## src/rtl/pc_gen.sv

```systemverilog
// Fetch-stage program-counter generator: prioritised next-PC selection, EPC and BOOT/RUN/HANDLER/HALT control.
// Optional macro PC_MISALIGN_TRAP_EN turns misaligned redirects into traps; otherwise targets are word-aligned.
module pc_gen #(
    parameter int                    DATA_WIDTH   = 32,
    parameter logic [DATA_WIDTH-1:0] RESET_VECTOR = 32'hBFC00000,
    parameter logic [DATA_WIDTH-1:0] TRAP_VECTOR  = 32'hBFC00380,
    parameter int                    INC          = 4
) (
    input  logic                  clk,
    input  logic                  rst,
    input  logic                  stall_i,
    input  logic                  PCsrc,
    input  logic [DATA_WIDTH-1:0] PCTargetE_i,
    input  logic                  trap_i,
    input  logic [DATA_WIDTH-1:0] trap_pc_i,
    input  logic                  eret_i,
    output logic [DATA_WIDTH-1:0] PC,
    output logic [DATA_WIDTH-1:0] PC_Plus4,
    output logic                  pc_valid_o,
    output logic [DATA_WIDTH-1:0] epc_o,
    output logic                  in_handler_o,
    output logic                  halted_o,
    output logic                  misalign_o
);

    typedef enum logic [1:0] {
        ST_BOOT    = 2'd0,
        ST_RUN     = 2'd1,
        ST_HANDLER = 2'd2,
        ST_HALT    = 2'd3
    } state_t;

    state_t                r_state, w_state_next;
    logic [DATA_WIDTH-1:0] r_pc, w_pc_next;
    logic [DATA_WIDTH-1:0] r_epc, w_epc_next;
    logic                  r_misalign, w_misalign_next;

    logic [DATA_WIDTH-1:0] w_pc_plus;
    logic [DATA_WIDTH-1:0] w_target;
    logic                  w_mis_trap;
    logic                  w_trap;

    assign w_pc_plus = r_pc + DATA_WIDTH'(INC);

`ifdef PC_MISALIGN_TRAP_EN
    // A misaligned taken redirect becomes a trap whose faulting PC is the bad target.
    assign w_mis_trap = PCsrc && (PCTargetE_i[1:0] != 2'b00);
    assign w_target   = PCTargetE_i;
`else
    assign w_mis_trap = 1'b0;
    assign w_target   = {PCTargetE_i[DATA_WIDTH-1:2], 2'b00};
`endif

    assign w_trap = trap_i || w_mis_trap;

    always_comb begin
        w_state_next    = r_state;
        w_pc_next       = r_pc;
        w_epc_next      = r_epc;
        w_misalign_next = 1'b0;
        case (r_state)
            ST_BOOT: begin
                w_state_next = ST_RUN;
            end
            ST_RUN, ST_HANDLER: begin
                if (w_trap) begin
                    w_pc_next       = TRAP_VECTOR;
                    w_misalign_next = !trap_i;
                    if (r_state == ST_RUN) begin
                        w_epc_next   = trap_i ? trap_pc_i : PCTargetE_i;
                        w_state_next = ST_HANDLER;
                    end else begin
                        w_state_next = ST_HALT;
                    end
                end else if (eret_i && (r_state == ST_HANDLER)) begin
                    w_pc_next    = r_epc;
                    w_state_next = ST_RUN;
                end else if (PCsrc) begin
                    w_pc_next = w_target;
                end else if (!stall_i) begin
                    w_pc_next = w_pc_plus;
                end
            end
            default: begin
                w_state_next = ST_HALT;
            end
        endcase
    end

    always_ff @(posedge clk) begin
        if (rst) begin
            r_state    <= ST_BOOT;
            r_pc       <= RESET_VECTOR;
            r_epc      <= '0;
            r_misalign <= 1'b0;
        end else begin
            r_state    <= w_state_next;
            r_pc       <= w_pc_next;
            r_epc      <= w_epc_next;
            r_misalign <= w_misalign_next;
        end
    end

    assign PC           = r_pc;
    assign PC_Plus4     = w_pc_plus;
    assign epc_o        = r_epc;
    assign misalign_o   = r_misalign;
    assign pc_valid_o   = (r_state == ST_RUN) || (r_state == ST_HANDLER);
    assign in_handler_o = (r_state == ST_HANDLER);
    assign halted_o     = (r_state == ST_HALT);

endmodule

```

## config.mk

```make
export PLATFORM = ihp-sg13g2
export DESIGN_NAME = pc_gen
export DESIGN_NICKNAME = d
export VERILOG_FILES = /design/src/rtl/pc_gen.sv
export SDC_FILE = /design/constraint.sdc
export NUM_CORES = 1
export LEC_CHECK = 0
export ABC_AREA = 1
export BUFFER_PORTS_ARGS = -buffer_cell sg13g2_buf_2
export CORE_MARGIN = 25
export CORE_UTILIZATION = 23
export DETAILED_ROUTE_END_ITERATION = 12
export GPL_ROUTABILITY_DRIVEN = 0
export GPL_TIMING_DRIVEN = 0
export SETUP_SLACK_MARGIN = 0.02
export SLEW_MARGIN = 25
export SYNTH_ARGS = -nofsm -noshare
export SYNTH_HDL_FRONTEND = slang
export SYNTH_SLANG_ARGS = --single-unit
```

## constraint.sdc

```tcl
create_clock -name clk -period 3 [get_ports clk]
set_input_delay 0.6 -clock clk [delete_from_list [all_inputs] [get_ports clk]]
set_output_delay 0.6 -clock clk [all_outputs]
set_load 0.01 [all_outputs]
```

### Yosys cells after proc, flatten, opt, wreduce, memory -nomap -nowiden

Index checks and enable logic that the tools add are counted.

* output and inout bits: 100
* word-level logic and storage cells: 28
* bits in registers: 67

* bitwise logic cells: 2
* equality and inequality tests: 5
* muxes and demuxes: 8
* add/subtract/negate cells: 1
* reductions and logical operators: 8

Operators by type and width (number)
* $mux W32: 4
* $add A32 B3 Y32 const B: 1
* $eq A2 B2 Y1 const B: 2
* $mux W2: 2
* $ne A4 B1 Y1 const B: 1
* $pmux W2 S2: 1
* $ne A3 B3 Y1 const B: 1
* $reduce_and A3 Y1: 1
* $reduce_or A3 Y1: 1
* $eq A2 B1 Y1 const B: 1
* $logic_not A2 Y1: 1
* $not A1 Y1: 2
* $reduce_and A2 Y1: 1
* $reduce_or A2 Y1: 1
* $logic_and A1 B1 Y1: 1
* $logic_not A1 Y1: 1
* $logic_or A1 B1 Y1: 1
* $mux W1: 1

### Logic depth before layout (Yosys ltp)

Gate-level depths: netlist of the first run.

* depth in word-level cells: 5
* mapped depth: 18

### Worst setup path after synthesis of the first run

No wires, ideal clock.

* path kind: reg-to-output
* from: register r_pc[2] (netlist: PC[2])
* to: output port PC_Plus4[28]
* data arrival time: 1.998 ns
* slack: 0.402 ns
* required time: 2.400 ns
* buffers on the path: 1
* stages on the path, launching flop included: 15
* cell sequence: dfrbpq_1 -> nand2_2 -> nor3_2 -> nand4_1 -> nor3_2 -> nand4_1 -> buf_4 -> nor3_2 -> nand4_1 -> nor3_2 -> nand3_1 -> nor2_2 -> nand2_1 -> nand2b_1 -> and2_1

* longest elaborated chain between the ends: 1

Ends and longest elaborated chain
* start: declaration: line 34 `logic [DATA_WIDTH-1:0] r_pc, w_pc_next;`
* start signal: assignment: line 98 `r_pc <= w_pc_next;`
* $add A32 B3 Y32: line 43 `assign w_pc_plus = r_pc + DATA_WIDTH'(INC);`
* end: declaration: line 18 `output logic [DATA_WIDTH-1:0] PC_Plus4,`

Every way passes these cells.

### Worst setup path in the final report of the first run

* from: register r_pc[3] (netlist: PC[3])
* to: output port PC_Plus4[30]

The elaborated chain is that of the path after synthesis.

==> results.yml, run 1 <==
detailed_routing:
  viasPerCell: 5.22
  route.vias.total: 4273
  wl_per_cell_um: 32.3
  first_pass_iters: 4
  drt_wl_total_mm: 26.4
  drtIter0Drc: 222
  ant_nets: 0
  drc: 0
power_and_ir_drop:
  irDropWorstVdd_v: 0.00386
  power.density_nw_per_um2: 295
  p_leak_nw: 1240
yosys:
  synth.area.top_cells: "dfrbpq_1, a21oi_1, o21ai_1"
  seq_area_frac_synth: 0.469
  synthFlopType: "dfrbpq_1"
  synth.top_cell.area_share: 0.469
  synth-seq-cells: 67
  synth.most_common_cell: "a21oi_1"
  synth_cell_types: 27
  synth_cells: 495
  synth_common_cells: "a21oi_1, inv_1, o21ai_1"
  synth_top_area_cell: "dfrbpq_1"
  synth_warnings: 1
  synth.avg_cell_area_um2: 14.1
  syn_area_um2: 6990
setup_path:
  end_kind: "primary output"
  reg2reg_from: "PC[3]"
  r2r_end: "PC[29]"
  crit_end: "PC_Plus4[30]"
  cp.arrival_ns: 2.29
  reg2reg_slack_ns: 0.36
  crit_path_frequent_cell: "nor3_2"
  path_max_fanout: 3
  start_kind: "register"
  slowest_stage: "dfrbpq_2"
  crit_start: "PC[3]"
  cpPeakStageDelay_ns: 0.20
  ff2ff_path_depth: 25
  critical_path_class: "reg -> out"
  worstPathCellList: "nand2_2, nor3_2, nand4_1, nor3_2, nand4_1, buf_4, nor3_2, nand4_1, buf_4, nor3_2, nand3_1, buf_4, nor3_2, xor2_1, buf_2"
  critPathRequiredTime_ns: 2.40
timing:
  tightest_slew_ns: 0.266
  maxSlewViolCount: 0
  maxSlewHeadroom: 0.894
  setup_viol: 0
  post-route-period-util: 0.963
  fin_crit_ns: 2.89
  fanout_violations: 1
  skew_ns: 0.00333
  fmax_mhz: 346
  rsz0062_at_grt: "true"
  hold_violations: 0
cts:
  clock_latency_ns: 0.30
  h-tree-depth: 4
  clock_sinks: 67
  cts_buffer_depth: 2
  numCtsBuffers: 17
  clk_root_buffer_cell: "buf_8"
  cts_tree: "done"
  clkTransAtPathRegs_ns: 0.03
place:
  placed_cells: 757
  dp_hpwl_mm: 21.9
  placed_area_um2: 9190
  io_buffers: 165
layout:
  drive_gt1_frac: 0.256
  multi_input_area_um2: 2960
  antenna_cells: 0
  nFillCells: 2050
  area.sequential_um2: 3290
  areaGrowthSynthToFinish_pct: 47.5
  final_area_um2: 10300
  stdcell_count: 818
  final_nets: 877
hold_path:
  hold_depth: 2
  min_path_type: "reg -> reg"
grt:
  grt_max_degree: 17
  grt_pass1_vias: 4550
  grt-ovfl-total: 0
  antenna_found_initial: 0
  grt.total_usage: 0.0692
  grt_pass1_wl_mm: 37.1
floorplan:
  start_util: 0.237
  die_x_um: 224
  top_level_ports: 170
  fp.coreArea_um2: 29600
  die_h_um: 224
  placementRows: 45
  die-area_um2: 50300
  taps: 0
status:
  outcome: "finished with violations"
  violations: "fanout limit"
flow_run:
  drv_cap: 0
-- worst max-delay path: cells and delay by family (launching register included) --
| family | cells | cell delay [ns] |
|---|---|---|
| flops | 1 | 0.20 |
| buf+inv | 4 | 0.46 |
| xor+xnor | 1 | 0.19 |
| simple gates | 10 | 1.14 |
-- worst min-delay path by stage --
stage / startpoint / to / slack [ns]
6_report: epc_o[0] / PC[0] / 0.33
5_1_grt: epc_o[0] / PC[0] / 0.35
4_1_cts: epc_o[0] / PC[0] / 0.33
3_5_place_dp: epc_o[0] / PC[0] / 0.32
3_3_place_gp: PC[0] / PC[0] / 0.31
2_1_floorplan: PC[0] / PC[0] / 0.31
-- report_power, final --
group          internal (mW)  total [mW]  switching, mW
logic                  0.208       0.507          0.298
clock network          0.811        1.17          0.355
registers               1.32        1.37         0.0572
total                   2.33        3.05          0.711
-- layout make-up --
class,instances,share of cell area
flip-flops and latches,67,0.319
plain buffers,35,0.0281
clock buffers,17,0.0726
repair buffers,227,0.194
multi-input cells,307,0.287
inverters,84,0.0445
clock inverters,13,0.00686
tie cells,68,0.0478
-- timing repair --
| item | in CTS | in global routing |
|---|---|---|
| pin swaps | 11 | 19 |
| gates cloned | 0 | 0 |
| resized for setup | 5 | 5 |
| endpoints found under the setup margin | 18 | 18 |
| hold buffers | 0 | 0 |
| setup buffers | 26 | 10 |
-- per-layer routing --
metal   GRT usage  wire length, µm
Metal2      0.162            13200
Metal3      0.116            12200
Metal4    0.00283              946
Metal5          0                0
-- through the flow --
stage	setup TNS, ns	worst slack (ns)	hold WS (ns)	utilization	total power [mW]
after floorplan	0	0.402	0.313	-	1.60
after global placement	-1.91	-0.285	0.309	0.303	1.85
after detailed placement	-4.60	-0.310	0.322	0.311	1.87
after CTS	-0.104	-0.0468	0.331	0.346	3.07
after global routing	-0.439	-0.111	0.345	0.349	3.18
final	0	0.111	0.331	0.349	3.05
-- cells by family after synthesis --
| kind of cell | synth area share |
|---|---|
| AND/OR/NAND/NOR | 0.101 |
| buffers and inverters | 0.107 |
| AO/OA/AOI/OAI | 0.276 |
| flip-flops | 0.469 |
| XOR/XNOR | 0.0436 |
| other | 0.00208 |
-- placed cells by master, fill, tap and decap left out, types with 4 or more instances in the layout --
master | netlist | routed
o21ai_1 | 78 | 78
buf_2 | 3 | 165
nand2_1 | 33 | 31
buf_4 | 2 | 4
nor2_1 | 17 | 16
tiehi | 1 | 67
nand2b_1 | 7 | 7
dfrbpq_1 | 67 | 63
nand2_2 | 4 | 6
xnor2_1 | 15 | 15
buf_1 | 29 | 89
buf_16 | 0 | 16
xor2_1 | 6 | 6
nor3_2 | 5 | 5
a21oi_1 | 108 | 108
a221oi_1 | 12 | 12
inv_1 | 83 | 96
buf_8 | 1 | 5
dfrbpq_2 | 0 | 4
nand3_1 | 6 | 6
-- sequential cells by signal, summed over array words and instances, names as in the netlist --
signal and flops:
epc_o 32, misalign_o 1, PC 32, r_state 2
Note: power is estimated with default switching activity, not from simulation.
==> run 2, diff against run 1 <==
- CORE_MARGIN: 25 -> 20
==> results.yml, run 2 (same netlist as run 1, synthesis figures left out) <==
status:
  outcome: "finished with violations"
  violations: "fanout limit"
floorplan:
  die_x_um: 214
  top_level_ports: 170
  die-area_um2: 46000
  start_util: 0.237
  taps: 0
  die_h_um: 214
  fp.coreArea_um2: 29600
  placementRows: 45
detailed_routing:
  route.vias.total: 4376
  ant_nets: 0
  drt_wl_total_mm: 25.3
  wl_metal3_mm: 11.7
  wl_metal4_um: 505
  first_pass_iters: 4
  drc: 0
  wl_per_cell_um: 31.1
  wl_metal2_mm: 13.1
  drtIter0Drc: 198
  viasPerCell: 5.38
timing:
  fmax_mhz: 350
  hold_violations: 0
  fanout_violations: 1
  timing.final.ws_setup_ns: 0.147
  rsz0062_at_grt: "true"
  fin_crit_ns: 2.85
  post-route-period-util: 0.951
  skew_ns: 0.00367
  tightest_slew_ns: 0.264
  setup_viol: 0
  maxSlewHeadroom: 0.895
  maxSlewViolCount: 0
layout:
  antenna_cells: 0
  final_area_um2: 10300
  final_nets: 873
  mostFrequentLayoutCells: "buf_2, a21oi_1, inv_1"
  areaGrowthSynthToFinish_pct: 46.9
  final_common_cell: "buf_2"
  nFillCells: 2033
  drive_gt1_frac: 0.259
  area.sequential_um2: 3290
  multi_input_area_um2: 2960
grt:
  antenna_found_initial: 0
  grt_pass1_wl_mm: 35.4
  grt-ovfl-total: 0
  grt_pass1_vias: 4463
  grt.total_usage: 0.0734
  grt_max_degree: 17
flow_run:
  drv_cap: 0
cts:
  cts_tree: "done"
  clkTransAtPathRegs_ns: 0.03
  h-tree-depth: 4
  clk_root_buffer_cell: "buf_8"
  clock_sinks: 67
  numCtsBuffers: 17
  cts_buffer_depth: 2
  postCtsHoldBufs: 0
  clock_latency_ns: 0.30
power_and_ir_drop:
  p_leak_nw: 1250
  power.density_nw_per_um2: 296
  irDropWorstVdd_v: 0.00437
setup_path:
  crit_path_frequent_cell: "nor3_2"
  reg2reg_slack_ns: 0.35
  worstPathCellList: "nand2_2, nor3_2, nand4_1, buf_2, nor3_2, nand4_1, buf_4, nor3_2, nand4_1, buf_4, nor3_2, nand3_1, buf_4, nor2_2, nand2_1, nand2b_1, and2_1, buf_2"
  critPathRequiredTime_ns: 2.40
  cp.arrival_ns: 2.25
  reg2reg_from: "r_state[1]"
  path_max_fanout: 4
  end_kind: "primary output"
  critical_path_class: "reg -> out"
  r2r_end: "PC[21]"
  slowest_stage: "dfrbpq_2"
  start_kind: "register"
  ff2ff_path_depth: 15
  cpPeakStageDelay_ns: 0.20
place:
  placed_area_um2: 9190
  io_buffers: 165
  dp_hpwl_mm: 21.1
  place_ws_ns: -0.337
hold_path:
  hold_depth: 2
  min_path_type: "reg -> reg"
  min_to: "PC[1]"
  hp-start: "PC[1]"
[run 2: cell count changes in the layout (fill, tap and decap cells not counted), sizes merged]
cell  before  now
buf      279  275
[run 2: layout make-up]
cell class | instances | share of cell area
plain buffers | 35 | 0.0283
clock buffers | 17 | 0.0729
clock inverters | 13 | 0.00689
inverters | 84 | 0.0449
multi-input cells | 307 | 0.288
flip-flops and latches | 67 | 0.320
tie cells | 68 | 0.0480
repair buffers | 223 | 0.191
[run 2: metal layers]
layer,part of all wire,GRT usage
Metal4,0.020,0
Metal3,0.46,0.121
Metal2,0.52,0.179
Metal5,0,0
[run 2: critical path, delay by kind of cell, from the launching register on]
kind                   cells  cell delay, ns
and+or+nand+nor           13            1.21
buffers and inverters      5            0.52
DFF                        1            0.20
[run 2: metrics by stage]
step | setup TNS [ns] | total power, mW | util | cells | hold WS (ns)
after floorplan | 0 | 1.60 | - | 561 | 0.313
after global placement | -1.43 | 1.84 | 0.303 | 726 | 0.313
after detailed placement | -3.75 | 1.86 | 0.311 | 757 | 0.327
after CTS | -0.0519 | 3.05 | 0.344 | 806 | 0.336
after global routing | -0.524 | 3.16 | 0.348 | 814 | 0.344
final | 0 | 3.04 | 0.348 | 814 | 0.328
[run 2: repair_timing]
item                       4_1_cts  5_1_grt
pin swaps                       10       14
gates resized for setup          3        7
setup endpoints to repair       11       24
setup buffers                   19       11
[run 2: worst max-delay path by stage]
| stage | start | end | slack [ns] | cells past startpoint |
|---|---|---|---|---|
| after global routing | PC[3] | PC_Plus4[28] | -0.13 | 18 |
| after floorplan | PC[2] | PC_Plus4[28] | 0.40 | 14 |
| final | PC[3] | PC_Plus4[28] | 0.15 | 18 |
| after detailed placement | PC[2] | PC_Plus4[30] | -0.34 | 13 |
| after global placement | PC[2] | PC_Plus4[30] | -0.28 | 13 |
| after CTS | PC[2] | PC_Plus4[28] | -0.03 | 18 |
[run 2: power breakdown]
part	total (mW)	switching, mW	internal, mW
clock	1.17	0.356	0.811
sequential	1.37	0.0568	1.32
combinational	0.497	0.294	0.202
==> run 3, diff against run 2 <==
- CORE_ASPECT_RATIO: default -> 1.1
- PLACE_DENSITY: default -> 0.39
- RECOVER_POWER: default -> 100
==> results.yml, run 3 (same netlist as run 1, synthesis figures left out) <==
floorplan:
  die_x_um: 206
  placementRows: 47
  top_level_ports: 170
  start_util: 0.237
  die-area_um2: 46000
  fp.coreArea_um2: 29500
  taps: 0
  die_h_um: 223
timing:
  fanout_violations: 1
  fin_crit_ns: 2.88
  maxSlewHeadroom: 0.885
  fin_tns_setup_ns: 0
  hold_violations: 0
  skew_ns: 0.00357
  fmax_mhz: 347
  timing.final.ws_setup_ns: 0.115
  tightest_slew_ns: 0.289
  setup_viol: 0
  post-route-period-util: 0.962
  rsz0062_at_grt: "true"
  maxSlewViolCount: 0
  whs_ns: 0.324
grt:
  grt.total_usage: 0.0768
  grt-ovfl-total: 0
  grt_pass1_vias: 4654
  grt_max_degree: 17
  antenna_found_initial: 0
  grt_pass1_wl_mm: 36.9
cts:
  numCtsBuffers: 17
  clock_latency_ns: 0.30
  h-tree-depth: 4
  clk_root_buffer_cell: "buf_8"
  clock_sinks: 67
  clkTransAtPathRegs_ns: 0.03
  cts_buffer_depth: 2
  cts_tree: "done"
detailed_routing:
  drtIter0Drc: 181
  drt_wl_total_mm: 26.1
  viasPerCell: 5.24
  first_pass_iters: 4
  ant_nets: 0
  route.vias.total: 4262
  drc: 0
  wl_per_cell_um: 32.0
power_and_ir_drop:
  power_mw: 3.02
  power.density_nw_per_um2: 298
  p_leak_nw: 1240
  irDropWorstVdd_v: 0.00865
layout:
  final_area_um2: 10100
  final_nets: 872
  final_common_cell: "buf_1"
  mostFrequentLayoutCells: "buf_1, buf_2, a21oi_1"
  drive_gt1_frac: 0.194
  antenna_cells: 0
  areaGrowthSynthToFinish_pct: 45.1
place:
  io_buffers: 165
  placed_area_um2: 9190
  place_ws_ns: -0.314
  dp_hpwl_mm: 21.6
hold_path:
  min_path_type: "reg -> reg"
setup_path:
  reg2reg_from: "r_state[1]"
  crit_start: "PC[4]"
  critical_path_class: "reg -> out"
  crit_path_frequent_cell: "nor3_2"
  worstPathCellList: "inv_2, nor3_2, nand4_1, buf_2, nor3_2, nand4_1, buf_4, nor3_2, nand4_1, buf_2, nor3_2, nand3_1, buf_4, nor3_2, nand3_1, nand2_2, buf_2"
  r2r_end: "PC[23]"
  slowest_stage: "dfrbpq_2"
  end_kind: "primary output"
  cpLargestDelayFamily: "simple AND/OR/NAND/NOR gates"
  crit_buf_inv: 6
  cp.arrival_ns: 2.28
  reg2reg_slack_ns: 0.45
  cpPeakStageDelay_ns: 0.21
  path_max_fanout: 5
  crit_cells: 17
  ff2ff_path_depth: 16
  critPathRequiredTime_ns: 2.40
  crit_end: "PC_Plus4[31]"
  start_kind: "register"
status:
  outcome: "finished with violations"
  violations: "fanout limit"
flow_run:
  drv_cap: 0
==> run 3: cell types whose count changed in the layout (fill, tap and decap cells not counted), sizes merged <==
cell	previous run	this run
buf	275	274
==> run 3: stage by stage <==
stage,std cells,utilization
final,813,0.344
after global routing,813,0.344
after CTS,807,0.345
after detailed placement,757,0.312
after global placement,726,0.304
after floorplan,561,-
==> run 3: metal layers <==
layer | wire length, µm | share of wire | GRT usage | vias up
Metal1 | - | - | - | 2262
Metal2 | 14400 | 0.55 | 0.197 | 1955
Metal5 | 0 | 0 | 0 | -
Metal4 | 248 | 0.0095 | 0 | 0
Metal3 | 11400 | 0.44 | 0.119 | 45
==> run 3: worst register-to-register path, delay by kind of cell, from the launching register on <==
| family | cells | stage delay [ns] |
|---|---|---|
| buffers and inverters | 9 | 1.28 |
| flip-flops | 1 | 0.21 |
| AND/OR/NAND/NOR | 5 | 0.66 |
| AO/OA/AOI/OAI | 2 | 0.29 |
==> run 3: worst min path at each step <==
stage,to,depth (start not counted),start
floorplan,PC[0],2,PC[0]
global placement,PC[0],2,PC[0]
detailed placement,PC[0],2,PC[0]
CTS,PC[0],2,PC[0]
global route,PC[0],2,PC[0]
finish,PC[1],2,PC[1]
==> run 3: cell type report <==
type / count / area (µm²)
sequential: 67 / 3290
clock buffer: 17 / 749
clock inverter: 13 / 70.8
buffer: 35 / 290
multi-input combinational: 307 / 2950
inverter: 84 / 463
timing repair buffer: 222 / 1840
tie: 68 / 494
fill: 2056 / 19400
==> run 3: what timing repair did <==
item | 4_1_cts | 5_1_grt
pin swaps | 10 | 12
resized for setup | 5 | 5
setup buffers | 21 | 8
hold buffers | 0 | 0
endpoints found under the setup margin | 15 | 18
==> run 3: where the power goes <==
group	internal (mW)	switching (mW)	total, mW
Sequential	1.32	0.0551	1.37
Combinational	0.188	0.297	0.484
Clock	0.811	0.354	1.17
Total	2.31	0.706	3.02
